<file path="config.mk">
export PLATFORM = asap7
export DESIGN_NAME = booth_r4_mult_pipe_flat
export DESIGN_NICKNAME = d
export VERILOG_FILES = /design/src/rtl/booth_r4_mult_pipe_pkg.sv /design/src/rtl/booth_r4_mult_pipe_if.sv /design/src/rtl/booth_r4_mult_pipe_pp_gen.sv /design/src/rtl/booth_r4_mult_pipe.sv /design/src/flat_wrapper.sv
export SDC_FILE = /design/constraint.sdc
export NUM_CORES = 2
export LEC_CHECK = 0
export BUFFER_PORTS_ARGS = -buffer_cell BUFx2_ASAP7_75t_R
export CAP_MARGIN = 20
export CORE_UTILIZATION = 48
export CORNER = TC
export DETAILED_ROUTE_END_ITERATION = 8
export GPL_TIMING_DRIVEN = 0
export PLACE_DENSITY_LB_ADDON = 0.15
export SLEW_MARGIN = 15
export SYNTH_ARGS = -nofsm -noshare
export SYNTH_HDL_FRONTEND = slang
export SYNTH_SLANG_ARGS = --single-unit
export TNS_END_PERCENT = 100
</file>
<file path="constraint.sdc">
# times in ps, capacitances in fF
create_clock -name clk -period 1520 [get_ports clk]
set_input_delay 304 -clock clk [delete_from_list [all_inputs] [get_ports clk]]
set_output_delay 304 -clock clk [all_outputs]
set_load 1 [all_outputs]
</file>
<file path="src/rtl/booth_r4_mult_pipe_pkg.sv">
// Shared constants and Booth digit decode for the
// pipelined radix-4 fixed-point multiplier.
package iir_mult_pkg;

  localparam logic [1:0] RND_TRUNC     = 2'b00;
  localparam logic [1:0] RND_HALF_UP   = 2'b01;
  localparam logic [1:0] RND_HALF_EVEN = 2'b10;

  typedef struct packed {
    logic zero;
    logic neg;
    logic x2;
  } booth_sel_t;

  function automatic booth_sel_t booth_r4_digit(
    input logic [2:0] grp
  );
    booth_sel_t sel;
    sel.zero = (grp == 3'b000) || (grp == 3'b111);
    sel.neg  = grp[2];
    sel.x2   = (grp == 3'b011) || (grp == 3'b100);
    return sel;
  endfunction

endpackage

</file>
<file path="src/rtl/booth_r4_mult_pipe_if.sv">
// Operand/result handshake bundle for the
// pipelined Booth multiplier.
interface booth_r4_mult_pipe_if #(
  parameter int W = 24
) ();
  logic [W-1:0] a;
  logic [W-1:0] b;
  logic [1:0]   rnd_mode;
  logic         valid_in;
  logic         ready_in;
  logic [W-1:0] p;
  logic         sat;
  logic         valid_out;
  logic         ready_out;

  modport master (
    output a, b, rnd_mode, valid_in, ready_out,
    input  ready_in, p, sat, valid_out
  );

  modport slave (
    input  a, b, rnd_mode, valid_in, ready_out,
    output ready_in, p, sat, valid_out
  );
endinterface

</file>
<file path="src/rtl/booth_r4_mult_pipe_pp_gen.sv">
// One radix-4 Booth partial product, unshifted,
// sign-extended to twice the operand width.
module booth_r4_pp_gen
  import iir_mult_pkg::*;
#(
  parameter int W = 24
) (
  input  logic [W-1:0]          b_i,
  input  logic [2:0]            grp_i,
  output logic signed [2*W-1:0] pp_o
);

  booth_sel_t            sel;
  logic signed [2*W-1:0] bx;
  logic signed [2*W-1:0] mag;

  always_comb begin
    sel  = booth_r4_digit(grp_i);
    bx   = {{W{b_i[W-1]}}, b_i};
    mag  = sel.x2 ? (bx <<< 1) : bx;
    pp_o = sel.zero ? '0 : (sel.neg ? -mag : mag);
  end

endmodule

</file>
<file path="src/rtl/booth_r4_mult_pipe.sv">
// Fully pipelined radix-4 Booth signed fixed-point
// multiplier with rounding, saturation and backpressure.
module booth_r4_mult_pipe
  import iir_mult_pkg::*;
#(
  parameter int W            = 24,
  parameter int FRAC         = 22,
  parameter int PP_PER_STAGE = 1
) (
  input logic                 clk,
  input logic                 rst_n,
  booth_r4_mult_pipe_if.slave bus
);

  localparam int NPP = W / 2;
  localparam int NS  = (NPP + PP_PER_STAGE - 1) / PP_PER_STAGE;
  localparam int W2  = 2 * W;

  localparam logic signed [W2:0] MAXV =
    $signed({{(W+2){1'b0}}, {(W-1){1'b1}}});
  localparam logic signed [W2:0] MINV =
    $signed({{(W+2){1'b1}}, {(W-1){1'b0}}});
  localparam logic [FRAC-1:0] HALF =
    FRAC'(1) << (FRAC-1);

  logic [W-1:0]           a_q   [NS];
  logic [W-1:0]           b_q   [NS];
  logic [1:0]             m_q   [NS+1];
  logic                   v_q   [NS+1];
  logic signed [W2-1:0]   acc_q [NS+1];
  logic signed [W2-1:0]   acc_d [NS];
  logic signed [W2-1:0]   pp    [NPP];

  logic [W-1:0]           p_q;
  logic [W-1:0]           p_d;
  logic                   sat_q;
  logic                   sat_d;
  logic                   vo_q;
  logic                   en;

  logic signed [W2:0]     pf;
  logic signed [W2:0]     r_full;
  logic signed [W2:0]     rd;
  logic [FRAC-1:0]        rem;
  logic                   up;

  assign en            = !vo_q || bus.ready_out;
  assign bus.ready_in  = en;
  assign bus.p         = p_q;
  assign bus.sat       = sat_q;
  assign bus.valid_out = vo_q;

  // Group j reads the a/b copy travelling with the stage that sums it
  for (genvar j = 0; j < NPP; j++) begin : g_pp
    localparam int S = j / PP_PER_STAGE;
    logic [2:0] grp;
    if (j == 0) begin : g_lo
      assign grp = {a_q[S][1:0], 1'b0};
    end else begin : g_hi
      assign grp = a_q[S][2*j+1:2*j-1];
    end
    booth_r4_pp_gen #(
      .W(W)
    ) u_pp (
      .b_i  (b_q[S]),
      .grp_i(grp),
      .pp_o (pp[j])
    );
  end

  always_comb begin
    for (int s = 0; s < NS; s++) begin
      acc_d[s] = acc_q[s];
      for (int j = s * PP_PER_STAGE;
           j < NPP && j < (s + 1) * PP_PER_STAGE;
           j++) begin
        acc_d[s] = acc_d[s] + (pp[j] <<< (2 * j));
      end
    end
  end

  // One extra bit of headroom keeps the rounding increment exact
  always_comb begin
    pf     = {acc_q[NS][W2-1], acc_q[NS]};
    r_full = pf >>> FRAC;
    rem    = acc_q[NS][FRAC-1:0];
    unique case (m_q[NS])
      RND_HALF_UP:     up = (rem >= HALF);
      RND_HALF_EVEN:   up = (rem > HALF) ||
                            ((rem == HALF) && r_full[0]);
      RND_TRUNC, 2'b11: up = 1'b0;
    endcase
    rd = r_full + (W2+1)'(up);
    if (rd > MAXV) begin
      p_d   = MAXV[W-1:0];
      sat_d = 1'b1;
    end else if (rd < MINV) begin
      p_d   = MINV[W-1:0];
      sat_d = 1'b1;
    end else begin
      p_d   = rd[W-1:0];
      sat_d = 1'b0;
    end
  end

  always_ff @(posedge clk or negedge rst_n) begin
    if (!rst_n) begin
      for (int s = 0; s < NS; s++) begin
        a_q[s] <= '0;
        b_q[s] <= '0;
      end
      for (int s = 0; s <= NS; s++) begin
        m_q[s]   <= '0;
        v_q[s]   <= 1'b0;
        acc_q[s] <= '0;
      end
      p_q   <= '0;
      sat_q <= 1'b0;
      vo_q  <= 1'b0;
    end else if (en) begin
      a_q[0]   <= bus.a;
      b_q[0]   <= bus.b;
      m_q[0]   <= bus.rnd_mode;
      v_q[0]   <= bus.valid_in;
      acc_q[0] <= '0;
      for (int s = 0; s < NS - 1; s++) begin
        a_q[s+1] <= a_q[s];
        b_q[s+1] <= b_q[s];
      end
      for (int s = 0; s < NS; s++) begin
        m_q[s+1]   <= m_q[s];
        v_q[s+1]   <= v_q[s];
        acc_q[s+1] <= acc_d[s];
      end
      p_q   <= p_d;
      sat_q <= sat_d;
      vo_q  <= v_q[NS];
    end
  end

endmodule

</file>
<file path="src/flat_wrapper.sv">
// flat-port wrapper written by rule: the top's interface ports become plain ports
module booth_r4_mult_pipe_flat import iir_mult_pkg::*;
#(
  parameter int W            = 24,
  parameter int FRAC         = 22,
  parameter int PP_PER_STAGE = 1
)
  (clk, rst_n, bus_a, bus_b, bus_rnd_mode, bus_valid_in, bus_ready_out, bus_ready_in, bus_p, bus_sat, bus_valid_out);
  booth_r4_mult_pipe_if #(.W(W)) bus_i ();
  input logic clk;
  input logic rst_n;
  input wire logic [$bits(bus_i.a)-1:0] bus_a;
  input wire logic [$bits(bus_i.b)-1:0] bus_b;
  input wire logic [$bits(bus_i.rnd_mode)-1:0] bus_rnd_mode;
  input wire logic [$bits(bus_i.valid_in)-1:0] bus_valid_in;
  input wire logic [$bits(bus_i.ready_out)-1:0] bus_ready_out;
  output wire logic [$bits(bus_i.ready_in)-1:0] bus_ready_in;
  output wire logic [$bits(bus_i.p)-1:0] bus_p;
  output wire logic [$bits(bus_i.sat)-1:0] bus_sat;
  output wire logic [$bits(bus_i.valid_out)-1:0] bus_valid_out;
  assign bus_i.a = bus_a;
  assign bus_i.b = bus_b;
  assign bus_i.rnd_mode = bus_rnd_mode;
  assign bus_i.valid_in = bus_valid_in;
  assign bus_i.ready_out = bus_ready_out;
  assign bus_ready_in = bus_i.ready_in;
  assign bus_p = bus_i.p;
  assign bus_sat = bus_i.sat;
  assign bus_valid_out = bus_i.valid_out;
  booth_r4_mult_pipe #(.W(W), .FRAC(FRAC), .PP_PER_STAGE(PP_PER_STAGE)) u_core (.clk(clk), .rst_n(rst_n), .bus(bus_i));
endmodule
</file>
==> metrics.txt <==
PwrDens=between 6000 and 7000 mW/mm^2; yosys synthesis warning count=1; Clk Latency, worst-skew pair=around 120 ps; Netlist cell types=51; P&R area growth vs syn=8.29%; sequential area share after synthesis=29.1%; Crit Path Max Fanout=10; antenna viol nets, final=0; Final Hold Fails=0; hold-fix buffers at CTS=0; worst hold stages=1; Reg clk slew, reported paths=just over 20 ps; flop-to-flop setup slack=around 690 ps; top cell type's share of synthesized area=29.1%; Clock Tree Buf Depth=4; skew final=between 15 and 20 ps; DR vias/cell=roughly 9; worst setup path class=in2out; first-pass GRT wire length=60,700 microns; crit share post-route=around 70%; area leader, netlist=DFFASRHQNx1; full die area=around 0.0031 sq mm; Hold Startpoint=u_core.a_q[119]; clock buffer count from CTS=73; n_diodes=0; DR vias=about 110k; Core Util, Final=52.3%; Slew Limit Fails=0; DP HPWL=roughly 33,000 microns; 1st-pass router iterations=4; Max Cap Viol=0; input/output buffers=79; max_slew headroom=roughly 28%; num rows=slightly below 200; Final min period=~1100 ps; buffer count from post-CTS setup fixing=0; number of DRC markers in iteration 0=approximately 2,900; clock sinks=1,071; CTS tree=built; DR WL/cell=around 3.4 microns; Mapped Area=~0.0014 sq mm; DIE HEIGHT=about 56 microns; top cells by area, synth=DFFASRHQNx1 (29%), OA21x2 (6.4%), AO21x1 (5.8%); CP dominant cell by count=BUFx2; Final setup viols=0; CP Data Required Time=1216 ps; fraction of layout cells with a size suffix above 1=about a third; Post-Synthesis Cells=10,691; worst path cell trace=BUFx2 -> NOR2x1 -> INVx1 -> BUFx2 -> BUFx2 -> BUFx2 -> BUFx2 -> BUFx2; largest net degree at the start of global routing=between 90 and 100; Fmax=roughly 940 MHz; CTS Root Cell=BUFx16f; GR Util All Layers=15.6%; unrepaired setup endpoints after global routing=no; Nets=about 12,000; VDD IR max=approximately 0.0025 V; post-synthesis register bit count=between 1,000 and 1,500; post-route insts no fill=~13,000; Synth async-reset ratio=between 90% and 100%; worst min-delay path class=reg2reg; final WL=around 43,000 microns; status=completed; reg2reg path depth=20; Arr. time, crit path=763 ps; IO Count=81; core area=about 0.0029 sq mm; Avg Cell Area, Syn=0.131 sq um; most frequent cells in the layout=DFFASRHQNx1 (1,071), TIEHIx1 (1,071), AO21x1 (932); detailed-route DRC error count=0; Chip Width=56.0 microns; Worst-Margin Slew=between 200 and 250 ps; Inst Count DP=~12,000; r2r startpoint=u_core.a_q[111]; vias in the first global route=96,135; Max stage delay on crit path=between 60 and 70 ps; total grt overflow=0; Placer Congestion=roughly 0.65; CP endpoint kind=output pin; post-CTS sizing=0; starting density of the core=between 40% and 50%; H-tree Lvls=3; Worst Hold Path EP=u_core.a_q[95]; Crit-path slowest cell=BUFx2; startpoint types=primary input; r2r endpoint=u_core.acc_q[236]; Leak=around 1100 nW; Post-synth top flop=DFFASRHQNx1
==> metrics by stage <==
stage               hold WS [ps]  instance area (sq um)  TNS, ps  power, mW  setup slack (ps)
global placement            55.0                   1470  -901220       8.44             -1095
global route                50.2                   1510        0       9.67               463
finish                      47.7                   1510        0       9.39               453
floorplan                   53.2                   1440        0       7.47               708
detailed placement          56.6                   1470        0       8.45               486
CTS                         48.1                   1510        0       9.33               485
==> flip-flops by register name, indices dropped and copies added, names as in the netlist <==
name                  flops
u_core.bus.valid_out      1
u_core.a_q              167
u_core.bus.sat            1
u_core.m_q               26
u_core.acc_q            551
u_core.v_q               13
u_core.b_q              288
u_core.bus.p             24
==> report_power, final <==
part	total (mW)	switching (mW)	internal (mW)
logic	6.67	3.51	3.16
registers	1.85	0.433	1.42
clock network	0.873	0.341	0.532
==> metal layers <==
| layer | GRT usage (%) | share of wire [%] | routed length [microns] |
|---|---|---|---|
| M4 | 4.49 | 12 | 5210 |
| M5 | 3.37 | 3.5 | 1480 |
| M6 | 0.107 | 0.098 | 42 |
| M3 | 31.7 | 49 | 20800 |
| M7 | 0.184 | 0.14 | 58 |
| M2 | 36.6 | 35 | 15100 |
==> worst max path at each step <==
| stage | to | startpoint | depth (start not counted) | slack (ps) |
|---|---|---|---|---|
| 3_5_place_dp | bus_ready_in | bus_ready_out | 8 | 486 |
| 4_1_cts | bus_ready_in | bus_ready_out | 8 | 485 |
| 2_1_floorplan | bus_ready_in | bus_ready_out | 7 | 708 |
| 6_report | bus_ready_in | bus_ready_out | 8 | 453 |
| 5_1_grt | bus_ready_in | bus_ready_out | 8 | 463 |
| 3_3_place_gp | u_core.b_q[244] | rst_n | 1 | -1095 |
==> final cells by class <==
cell class	count	area, sq um
fillers	15200	1380
multi-input cells	8397	915
flip-flops and latches	1071	406
plain buffers	722	53.8
tie cells	1071	46.8
clock buffers	96	35.4
inverters	500	21.9
well taps	599	17.5
repair buffers	94	12.4
clock inverters	31	3.81
==> worst max-delay path: cells and delay by family <==
kind	cells	cell delay [ps]
simple gates	1	44
buf+inv	7	351
==> cells in the mapped netlist (77+ instances only) <==
cell type	n
OA21x2	882
OA211x2	236
OR2x2	251
MAJx2	119
XOR2x2	136
AND2x2	849
OR4x1	197
AND4x1	219
INVx1	497
AND5x1	77
DFFASRHQNx1	1071
OAI21x1	297
AOI211x1	78
NAND3x1	94
BUFx2	674
XNOR2x2	452
NAND2x1	666
OR3x1	550
AND3x1	490
OR5x1	88
AOI21x1	606
AO21x1	932
NOR2x1	511
AO31x2	94
==> kinds of logic after synthesis <==
family	share of synthesized area (%)
other	0.00313
buffers and inverters	5.42
DFF	29.1
AOI/OAI and AO/OA	29.8
xor gates and xnor gates	6.81
adders and majority gates	1.60
and+or+nand+nor	27.3
Note: power is estimated with default switching activity, not from simulation.
